[src/rtl/adder_axis_arb.sv]
// Round-robin arbiter sharing one AXI-Stream pipelined adder between N_REQ requesters.
// Define ADDER_ARB_FIXED_PRIO_EN for fixed lowest-index-wins priority instead of round-robin.
module adder_axis_arb #(
   parameter int N_REQ   = 4,
   parameter int IN_W    = 8,
   parameter int OUT_W   = 9,
   parameter int MAX_OUT = 4
) (
   input  logic                    aclk,
   input  logic                    aresetn,
   input  logic [N_REQ*2*IN_W-1:0] req_tdata,
   input  logic [N_REQ-1:0]        req_tvalid,
   output logic [N_REQ-1:0]        req_tready,
   output logic [N_REQ*OUT_W-1:0]  rsp_tdata,
   output logic [N_REQ-1:0]        rsp_tvalid,
   input  logic [N_REQ-1:0]        rsp_tready,
   output logic [IN_W-1:0]         add1_tdata,
   output logic                    add1_tvalid,
   input  logic                    add1_tready,
   output logic [IN_W-1:0]         add2_tdata,
   output logic                    add2_tvalid,
   input  logic                    add2_tready,
   input  logic [OUT_W-1:0]        sum_tdata,
   input  logic                    sum_tvalid,
   output logic                    sum_tready
);
   localparam int TW = $clog2(N_REQ);
   localparam int AW = $clog2(MAX_OUT);
   localparam int OW = AW + 1;

   typedef enum logic {IDLE, ISSUE} state_t;
   state_t state_q, state_d;

   logic [IN_W-1:0] op1_q, op2_q;
   logic            sent1_q, sent2_q, sent1_d, sent2_d;
   logic [TW-1:0]   tag_q [MAX_OUT];
   logic [AW-1:0]   wr_ptr_q, rd_ptr_q;
   logic [OW-1:0]   outst_q, outst_d;
`ifndef ADDER_ARB_FIXED_PRIO_EN
   logic [TW-1:0]   last_q;
   logic [TW-1:0]   cand;
`endif

   logic [IN_W-1:0] op1_a [N_REQ];
   logic [IN_W-1:0] op2_a [N_REQ];
   logic            gnt_vld;
   logic [TW-1:0]   gnt_idx;
   logic [TW-1:0]   head;
   logic            accept, hs1, hs2, rsp_hs, empty;

   for (genvar i = 0; i < N_REQ; i++) begin : g_ops
      assign op1_a[i] = req_tdata[i*2*IN_W +: IN_W];
      assign op2_a[i] = req_tdata[i*2*IN_W + IN_W +: IN_W];
   end

   // Arbitration: loops run downward so the last match written is the winner.
   always_comb begin
      gnt_vld = 1'b0;
      gnt_idx = '0;
`ifdef ADDER_ARB_FIXED_PRIO_EN
      for (int k = N_REQ-1; k >= 0; k--) begin
         if (req_tvalid[k]) begin
            gnt_vld = 1'b1;
            gnt_idx = TW'(k);
         end
      end
`else
      cand = '0;
      for (int k = N_REQ; k >= 1; k--) begin
         cand = TW'((int'(last_q) + k) % N_REQ);
         if (req_tvalid[cand]) begin
            gnt_vld = 1'b1;
            gnt_idx = cand;
         end
      end
`endif
      if (outst_q >= OW'(MAX_OUT)) gnt_vld = 1'b0;
   end

   assign accept = aresetn && (state_q == IDLE) && gnt_vld;
   assign hs1    = add1_tvalid & add1_tready;
   assign hs2    = add2_tvalid & add2_tready;
   assign empty  = (outst_q == '0);
   assign head   = tag_q[rd_ptr_q];

   // Next-state logic
   always_comb begin
      state_d = state_q;
      sent1_d = sent1_q;
      sent2_d = sent2_q;
      case (state_q)
         IDLE: begin
            if (accept) begin
               state_d = ISSUE;
               sent1_d = 1'b0;
               sent2_d = 1'b0;
            end
         end
         ISSUE: begin
            sent1_d = sent1_q | hs1;
            sent2_d = sent2_q | hs2;
            if (sent1_d && sent2_d) state_d = IDLE;
         end
         default: state_d = IDLE;
      endcase
   end

   // FSM outputs
   always_comb begin
      req_tready  = '0;
      add1_tvalid = 1'b0;
      add2_tvalid = 1'b0;
      if (aresetn) begin
         case (state_q)
            IDLE:    if (gnt_vld) req_tready[gnt_idx] = 1'b1;
            ISSUE: begin
               add1_tvalid = !sent1_q;
               add2_tvalid = !sent2_q;
            end
            default: ;
         endcase
      end
   end

   assign add1_tdata = op1_q;
   assign add2_tdata = op2_q;

   // A result with no tag outstanding is never accepted.
   always_comb begin
      rsp_tvalid = '0;
      sum_tready = 1'b0;
      if (aresetn && !empty) begin
         rsp_tvalid[head] = sum_tvalid;
         sum_tready       = rsp_tready[head];
      end
   end

   assign rsp_hs    = sum_tvalid & sum_tready;
   assign rsp_tdata = {N_REQ{sum_tdata}};

   always_comb begin
      outst_d = outst_q;
      if (accept && !rsp_hs)      outst_d = outst_q + 1'b1;
      else if (!accept && rsp_hs) outst_d = outst_q - 1'b1;
   end

   always_ff @(posedge aclk) begin
      if (!aresetn) begin
         state_q  <= IDLE;
         sent1_q  <= 1'b1;
         sent2_q  <= 1'b1;
         op1_q    <= '0;
         op2_q    <= '0;
         wr_ptr_q <= '0;
         rd_ptr_q <= '0;
         outst_q  <= '0;
`ifndef ADDER_ARB_FIXED_PRIO_EN
         last_q   <= TW'(N_REQ-1);
`endif
      end else begin
         state_q <= state_d;
         sent1_q <= sent1_d;
         sent2_q <= sent2_d;
         outst_q <= outst_d;
         if (accept) begin
            op1_q    <= op1_a[gnt_idx];
            op2_q    <= op2_a[gnt_idx];
            wr_ptr_q <= wr_ptr_q + 1'b1;
`ifndef ADDER_ARB_FIXED_PRIO_EN
            last_q   <= gnt_idx;
`endif
         end
         if (rsp_hs) rd_ptr_q <= rd_ptr_q + 1'b1;
      end
   end

   always_ff @(posedge aclk) begin
      if (accept) tag_q[wr_ptr_q] <= gnt_idx;
   end

endmodule

[config.mk]
export PLATFORM = ihp-sg13g2
export DESIGN_NAME = adder_axis_arb
export DESIGN_NICKNAME = d
export VERILOG_FILES = /design/src/rtl/adder_axis_arb.sv
export SDC_FILE = /design/constraint.sdc
export NUM_CORES = 1
export LEC_CHECK = 0
export BUFFER_PORTS_ARGS = -buffer_cell sg13g2_buf_2
export CAP_MARGIN = 20
export CORE_MARGIN = 20
export CORE_UTILIZATION = 50
export DETAILED_ROUTE_END_ITERATION = 7
export PLACE_DENSITY = 0.87
export SLEW_MARGIN = 10
export SYNTH_ARGS = -nofsm -noshare
export SYNTH_HDL_FRONTEND = slang
export SYNTH_SLANG_ARGS = --single-unit
[constraint.sdc]
create_clock -name aclk -period 3.4 [get_ports aclk]
set_input_delay 0.68 -clock aclk [delete_from_list [all_inputs] [get_ports aclk]]
set_output_delay 0.68 -clock aclk [all_outputs]
set_load 0.02 [all_outputs]
# ---- Word level (Yosys, flattened, before mapping)
# Memories as Yosys holds them, arrays and structs flattened. A register that Yosys moved wholly into a read port is not among the register bits.
# Cells that the tools add are included.
dict set report op_classes {
  n_addsub 8
  magnitude_cmp 10
  n_eq_ne 1
  muxes 49
  bitwise 8
  n_reduce_logical 15
}
# op n
set op_table {}
lappend op_table {{binary-select mux 8 bit (select 2 bit)} 2}
lappend op_table {{2-to-1 mux 8 bit} 4}
lappend op_table {{2-to-1 mux 1 bit} 21}
lappend op_table {{< comparator 2 x 3 -> 1 bit, second input constant} 6}
lappend op_table {{2-to-1 mux 4 bit} 4}
lappend op_table {{2-to-1 mux 2 bit} 6}
lappend op_table {{binary-select mux 1 bit (select 2 bit)} 5}
lappend op_table {{adder 2 x 1 -> 2 bit, second input constant} 4}
lappend op_table {{logical AND 1 bit} 8}
lappend op_table {{greater-or-equal comparator 3 bit, second input constant} 2}
lappend op_table {{2-to-1 mux 3 bit} 2}
lappend op_table {{one-hot mux 1 bit (2 select lines)} 3}
lappend op_table {{logical NOT 1 bit} 5}
lappend op_table {{adder 2 bit, second input constant} 2}
lappend op_table {{AND 4 bit} 1}
lappend op_table {{demux 1 bit (select 2 bit)} 2}
lappend op_table {{greater-or-equal comparator 2 x 1 -> 1 bit, second input constant} 2}
lappend op_table {{adder 3 x 1 -> 3 bit, second input constant} 1}
lappend op_table {{AND 1 bit} 3}
lappend op_table {{logical NOT 3 bit} 1}
lappend op_table {{inverter 2 -> 3 bit} 1}
lappend op_table {{subtractor 3 x 1 -> 3 bit, second input constant} 1}
lappend op_table {{inequality test 2 bit, second input constant} 1}
lappend op_table {{bitwise OR 1 bit} 2}
lappend op_table {{other kinds (2)} 2}
dict set report word_totals {
  regBits 28
  mem_bits_rw 8
  inputBits 86
  output_inout_bits 63
  word_cells 101
  memories 1
}
# name depth word_bits read_ports rd_clocked_by_memory_dff write_ports line
set mem_list {}
lappend mem_list {tag_q 4 2 1 1 1 36} ;# logic [TW-1:0] tag_q [MAX_OUT];

# ---- Logic depth before layout (Yosys ltp)
# Gate-level depths: netlist of the first run.
dict set report logic_depth {
  ltp_word 14
  ltp_mapped 7
}

# ---- Worst setup path after synthesis of the first run
# Ideal clock, no wire load.
dict set report synth_path {
  path_kind {input to output}
  start {input req_tvalid[3]}
  end {output req_tready[1]}
  t_arrival_ns 1.586
  path_slack_ns 1.134
  stages 6
  n_path_buf 1
  path_cell_list {nor2b_1 > a21oi_1 > o21ai_1 > buf_1 > inv_1 > nor3_1}
}
dict set report synth_via {
  elab_chain_cells 13
  elab_cells_between_ends 25
  cone_classes {order compare (2); mux (22); reduce/logical (1)}
}
# element line
set synth_lines {}
lappend synth_lines {{from (decl)} 12} ;# input logic [N_REQ-1:0] req_tvalid,
lappend synth_lines {{binary-select mux 1 bit (select 2 bit)} 71} ;# if (req_tvalid[cand]) begin
lappend synth_lines {{2-to-1 mux 1 bit (not written as such)} 71}
lappend synth_lines {{2-to-1 mux 2 bit (4 in series)} 71}
lappend synth_lines {{< comparator 2 x 3 -> 1 bit (not written as such) or greater-or-equal comparator 2 x 1 -> 1 bit (tied branches)} 115} ;# IDLE: if (gnt_vld) req_tready[gnt_idx] = 1'b1;
lappend synth_lines {{logical AND 1 bit (not written as such)} 115}
lappend synth_lines {{2-to-1 mux 1 bit (not written as such)} 115}
lappend synth_lines {{demux 1 bit (select 2 bit)} 115}
lappend synth_lines {{2-to-1 mux 4 bit (*)} 115}
lappend synth_lines {{2-to-1 mux 4 bit (*)} 114} ;# case (state_q)
lappend synth_lines {{2-to-1 mux 4 bit (*)} 113} ;# if (aresetn) begin
lappend synth_lines {{to (decl)} 13} ;# output logic [N_REQ-1:0] req_tready,
# Every way passes the cells marked *; elsewhere a longest branch is shown, timed or not. The select of a mux whose other input is x is not followed.

# ---- Worst setup path in the final report of the first run
dict set report layout_path {
  start {input req_tvalid[1]}
  end {output req_tready[0]}
}
# The elaborated chain is that of the path after synthesis.

==> results.toml, run 1 <==
[run_status]
status = "finished clean"

[placed_design]
post_dp_cell_area_mm2 = 0.00524
placed_cells = 342
post-place-ws_ns = 1.04
dp_hpwl_um = 8300
port_buffers = 103
gp_congestion = 0.598

[sta]
fmax_mhz = 437
worst_pin_slew_ns = 0.544
post-route-min-period_ns = 2.29
drv_fanout = 0
worst_slack_ns = 1.11
post-route-period-util_pct = 67.3
slew_violations = 0
relSlewSlack_pct = 78.3
finalClockSkew_ns = 0.00598
fin_tns_setup_ns = 0
setup_viol = 0
hold_ws_ns = 0.290
hold_viol = 0
grt_setup_unrepaired = "no"

[layout]
final_core_util_pct = 66.8
seq_area_mm2 = 0.00186
nets = 439
design_area_mm2 = 0.00538
antenna_cells = 0
syn2layout_area_growth_pct = 24.4
drive_gt1_share_pct = 32.9
layout.cells.non_filler = 353
multi_input_area_mm2 = 0.00201
fill_cells = 405

[critical_path]
r2r_end = "add2_tdata[4]"
critPathLaunchType = "input port"
ff2ff_path_depth = 6
r2r_start = "last_q[1]"
cp_max_fo = 8
end_kind = "output port"
path_class = "in -> out"
reg2reg_slack_ns = 1.56
crit_arrival_ns = 1.61
required_ns = 2.72

[floorplan]
tap_cells = 0
core_area_mm2 = 0.00805
die_width_um = 133
die_height_um = 133
start_util_pct = 53.7
dieArea_mm2 = 0.0177
io_pins = 149
row_count = 23

[logic_synthesis]
ys_warn_count = 1
ys_types = 29
yosysSeqAreaShare_pct = 43.0
synth.avg_cell_area_um2 = 18.3
ys_ff_latch = 38
syn_inst = 237
netlist_area_mm2 = 0.00433

[pwr]
leakagePower_nw = 199
combPwrFrac_pct = 27.2
seq_power_share_pct = 57.8
switching_share_pct = 23.2
p_int_mw = 1.02
finalPower_mw = 1.33
switchingPower_mw = 0.307
ir_worst_vdd_mv = 1.98
clkPwrFrac_pct = 15.0
p_per_area_mw_per_mm2 = 246

[clock_network]
htree_levels = 3
cts.sinks = 38
clockBufferDepth = 2
clk_pin_slew_worst_paths_ns = 0.04
insertion_delay_ns = 0.22
cts_resized = 0
cts_tree = "done"
post-cts-setup-buffers = 0
cts_buffers = 9
root_buffer = "buf_4"
hold_buffers = 0

[global_route]
grt_pass1_vias = 2076
grtUsageTotal_pct = 7.61
grt_max_degree = 9
grt_antenna_before_repair = 0
grt_pass1_wl_um = 14500
overflow = 0

[routing]
route.detailed.drc = 0
ant_nets = 0
first_iter_violations = 71
vias_per_cell = 5.44
firstDrtPassIters = 4
avgRoutedWirePerCell_um = 27.6
routed_wl_um = 9750
via_count = 1921

[worst_hold_path]
hp-start = "tag_q[3][1]"
hold_class = "reg -> reg"
hold_path_depth = 2
hold_end = "tag_q[3][1]"

[run]
max_cap_violations = 0
[worst max-delay path: stages]
cell	delay, ns
buf_2	0.07
a21o_1	0.11
nand3_1	0.05
nor2b_1	0.46
nor3_1	0.11
buf_2	0.13
[synthesized netlist by cell type]
cell type,instances,share of area (%)
buf_8,1,0.55
inv_1,9,1.1
buf_1,45,7.5
nor2b_1,2,0.42
and3_2,1,0.29
and3_1,16,4.7
buf_4,2,0.67
nand3b_1,2,0.59
mux4_1,19,17
nand2_2,1,0.25
and2_1,2,0.42
nand3_1,5,1.0
a22oi_1,1,0.25
or4_1,1,0.34
mux2_1,7,2.9
buf_2,2,0.42
nand2_1,12,2.0
dfrbpq_1,38,43
xnor2_1,4,1.3
a221oi_1,1,0.34
o21ai_1,10,2.1
nor3_2,2,0.75
xor2_1,2,0.67
nand2b_1,3,0.63
tiehi,1,0.17
a21oi_1,5,1.0
a21o_1,17,5.0
nor3_1,7,1.5
nor2_1,19,3.2
[kinds of logic (layout without fill, tap and decap cells)]
| logic type | Yosys count | count (layout) | share of synthesized area, % |
|---|---|---|---|
| AO/OA/AOI/OAI | 34 | 34 | 8.72 |
| XOR/XNOR | 6 | 6 | 2.01 |
| buffers and inverters | 59 | 138 | 10.3 |
| flip-flops | 38 | 38 | 43.0 |
| multiplexers | 26 | 26 | 19.7 |
| other | 1 | 38 | 0.168 |
| AND/OR/NAND/NOR | 73 | 73 | 16.1 |
[area by class of cell]
type,instances,share of cell area (%)
Clock buffer,9,2.43
Inverter,9,0.910
Clock inverter,2,0.202
Tie cell,38,5.12
Timing Repair Buffer,118,19.4
Sequential cell,38,34.6
Multi-Input combinational cell,139,37.4
[placed cells by master (no fill, tap or decap)]
cell type,Yosys,routed
and2_1,2,2
a221oi_1,1,1
mux4_1,19,19
tiehi,1,38
a21oi_1,5,5
inv_1,9,11
xnor2_1,4,4
nor3_1,7,7
nand2b_1,3,3
buf_4,2,9
nor2b_1,2,2
and3_1,16,16
xor2_1,2,2
mux2_1,7,7
buf_1,45,15
a22oi_1,1,1
nor3_2,2,2
nand2_1,12,12
and3_2,1,1
nand2_2,1,1
nand3_1,5,5
nor2_1,19,19
or4_1,1,1
nand3b_1,2,2
buf_2,2,103
dfrbpq_1,38,38
a21o_1,17,17
o21ai_1,10,10
[flip-flops by register name, indices dropped and copies added, names as in the netlist, named ones only]
name	cells
add1_tdata	8
add2_tdata	8
tag_q	8
outst_q	3
last_q	2
rd_ptr_q	2
wr_ptr_q	2
sent1_q	1
sent2_q	1
state_q	1
[how the worst max path moves through the flow]
stage                   from             to  depth (start not counted)
3_3_place_gp   req_tvalid[0]  add2_tdata[0]                          7
2_1_floorplan  req_tvalid[3]  req_tready[1]                          6
3_5_place_dp   req_tvalid[3]  add1_tdata[3]                          9
6_report       req_tvalid[1]  req_tready[0]                          6
5_1_grt        req_tvalid[1]  req_tready[0]                          6
4_1_cts        req_tvalid[3]  req_tready[1]                          6
[per-layer routing]
metal   track usage (%)  routed length, um
Metal2             19.8               5380
Metal3             11.7               4170
Metal4           0.0536                184
Metal5                0                 12
[power groups by stage]
stage          Clock [mW]  Combinational, mW  Sequential (mW)
6_report            0.199              0.360            0.766
5_1_grt             0.218              0.389            0.772
4_1_cts             0.204              0.362            0.766
3_5_place_dp            0              0.360            0.773
3_3_place_gp            0              0.348            0.770
2_1_floorplan           0              0.259            0.782
Note: power is estimated with default switching activity, not from simulation.
==> run 2, diff against run 1 <==
Settings changed: CORE_UTILIZATION 50 to 42, PLACE_DENSITY 0.87 to 0.78.
Clock period 3.4 ns to 2.1 ns, I/O delays scaled along.
==> run 2 against run 1 <==
Compared with the run above:
- worst hold slack gained 0.00098 ns
- sequential share of layout area shrank 0.27 points
- first-iteration DRC count grew 7.0%
- clock skew fell by 0.0032 ns
- power grew 62%
- flip-flop and latch count is the same
- via count rose by 0.57%
- sequential power grew 62%
- critical path depth up 1
- critical endpoint is now req_tready[3]
- largest cell class unchanged
==> results.toml, run 2 (same netlist as run 1, synthesis figures left out) <==
[critical_path]
end_kind = "output port"
cpMostUsedCell = "buf_2"
required_ns = 1.68
critical_path_buf_inv_count = 3
crit_arrival_ns = 1.41
path_class = "in -> out"
r2r_start = "last_q[1]"
critPathLaunch = "req_tvalid[3]"
max_stage_delay_ns = 0.23
crit_family = "buffers and inverters"
critPathLaunchType = "input port"
crit_chain = "buf_2, nor2b_1, a21oi_1, o21ai_1, inv_1, nor3_1, buf_2"
critPathSlowestCell = "o21ai_1"
cp_max_fo = 6

[placed_design]
post_dp_cell_area_mm2 = 0.00528
gp_congestion = 0.644
port_buffers = 103
dp_hpwl_um = 8140

[clock_network]
cts_buffers = 9
post-cts-setup-buffers = 0
clockBufferDepth = 2
cts.sinks = 38
htree_levels = 3
cts_tree = "done"
cts_resized = 0
insertion_delay_ns = 0.23
hold_buffers = 0
clk_pin_slew_worst_paths_ns = 0.04
root_buffer = "buf_4"

[layout]
layout_commonest_cell = "buf_2"
multi_input_area_mm2 = 0.00201
syn2layout_area_growth_pct = 25.4
final_cell_mix = "buf_2 (106), dfrbpq_1 (38), tiehi (38), mux4_1 (19), nor2_1 (19)"
fill_cells = 554
nets = 444
design_area_mm2 = 0.00543
antenna_cells = 0
drive_gt1_share_pct = 33.2
seq_area_mm2 = 0.00186

[sta]
drv_fanout = 0
grt_setup_unrepaired = "no"
post-route-period-util_pct = 87.0
slew_violations = 0
setup_viol = 0
fmax_mhz = 547
relSlewSlack_pct = 88.0
fin_tns_setup_ns = 0
hold_viol = 0
post-route-min-period_ns = 1.83
worst_pin_slew_ns = 0.300
finalClockSkew_ns = 0.00274

[pwr]
switching_share_pct = 23.2
combPwrFrac_pct = 27.3
clkPwrFrac_pct = 15.0
switchingPower_mw = 0.500
leakagePower_nw = 313
seq_power_share_pct = 57.8
p_int_mw = 1.65
p_per_area_mw_per_mm2 = 397
ir_worst_vdd_mv = 2.07

[global_route]
grt_antenna_before_repair = 0
grt_pass1_wl_um = 14700
overflow = 0
grtUsageTotal_pct = 6.92
grt_max_degree = 9
grt_pass1_vias = 2180

[floorplan]
start_util_pct = 43.5
die_height_um = 142
core_area_mm2 = 0.00995
tap_cells = 0
die_width_um = 142
row_count = 26
dieArea_mm2 = 0.0200
io_pins = 149

[routing]
first_iter_violations = 76
ant_nets = 0
avgRoutedWirePerCell_um = 27.2
firstDrtPassIters = 4
routed_wl_um = 9730
vias_per_cell = 5.40
route.detailed.drc = 0
via_count = 1932

[worst_hold_path]
hold_class = "reg -> reg"
hp-start = "tag_q[3][1]"

[run_status]
status = "finished clean"

[run]
max_cap_violations = 0
-- run 2: changes by cell type in the layout (fill, tap and decap cells not counted) --
cell / delta
buf_1: +2
buf_2: +3
-- run 2: through the flow --
step | std cells | utilization (%) | power [mW] | setup slack, ns | hold slack (ns)
CTS | 358 | 54.5 | 2.17 | 0.278 | 0.295
global placement | 347 | 53.1 | 1.82 | 0.337 | 0.274
global route | 358 | 54.5 | 2.25 | 0.142 | 0.313
finish | 358 | 54.5 | 2.15 | 0.272 | 0.291
floorplan | 274 | - | 1.69 | 0.354 | 0.262
detailed placement | 347 | 53.1 | 1.84 | 0.280 | 0.283
-- run 2: layout make-up --
cell class	count	share of cell area [%]
clock buffers	9	2.41
clock inverters	2	0.201
inverters	9	0.903
multi-input cells	139	37.1
flip-flops and latches	38	34.3
tie cells	38	5.08
repair buffers	123	20.0
-- run 2: path summary, 6_finish.rpt --
kind                                 endpoint  slack (ns)  depth (start not counted)
worst max register to register  add2_tdata[0]        0.55                          7
worst min-delay path              tag_q[3][1]        0.29                          2
worst max-delay path            req_tready[3]        0.27                          7
worst min register to register    tag_q[3][1]        0.29                          2
-- run 2: power groups by stage --
stage	clock (mW)	sequential, mW	combinational, mW
detailed placement	0	1.26	0.586
floorplan	0	1.27	0.419
finish	0.322	1.24	0.587
CTS	0.333	1.25	0.590
global placement	0	1.25	0.573
global route	0.359	1.25	0.636
-- run 2: worst register-to-register path, stage by stage, from the launching register on --
cell      delay [ns]
dfrbpq_1        0.25
nand2b_1        0.11
a21oi_1         0.07
o21ai_1         0.23
buf_2           0.23
buf_1           0.24
mux4_1          0.18
a21o_1          0.12
-- run 2: per-layer routing --
metal	share of wire [%]	vias up	global-route usage (%)	wire, um
Metal1	-	1053	-	-
Metal2	50	846	16.2	4860
Metal3	49	33	11.9	4740
Metal4	1.3	0	0.0947	125
Metal5	0	-	0	0
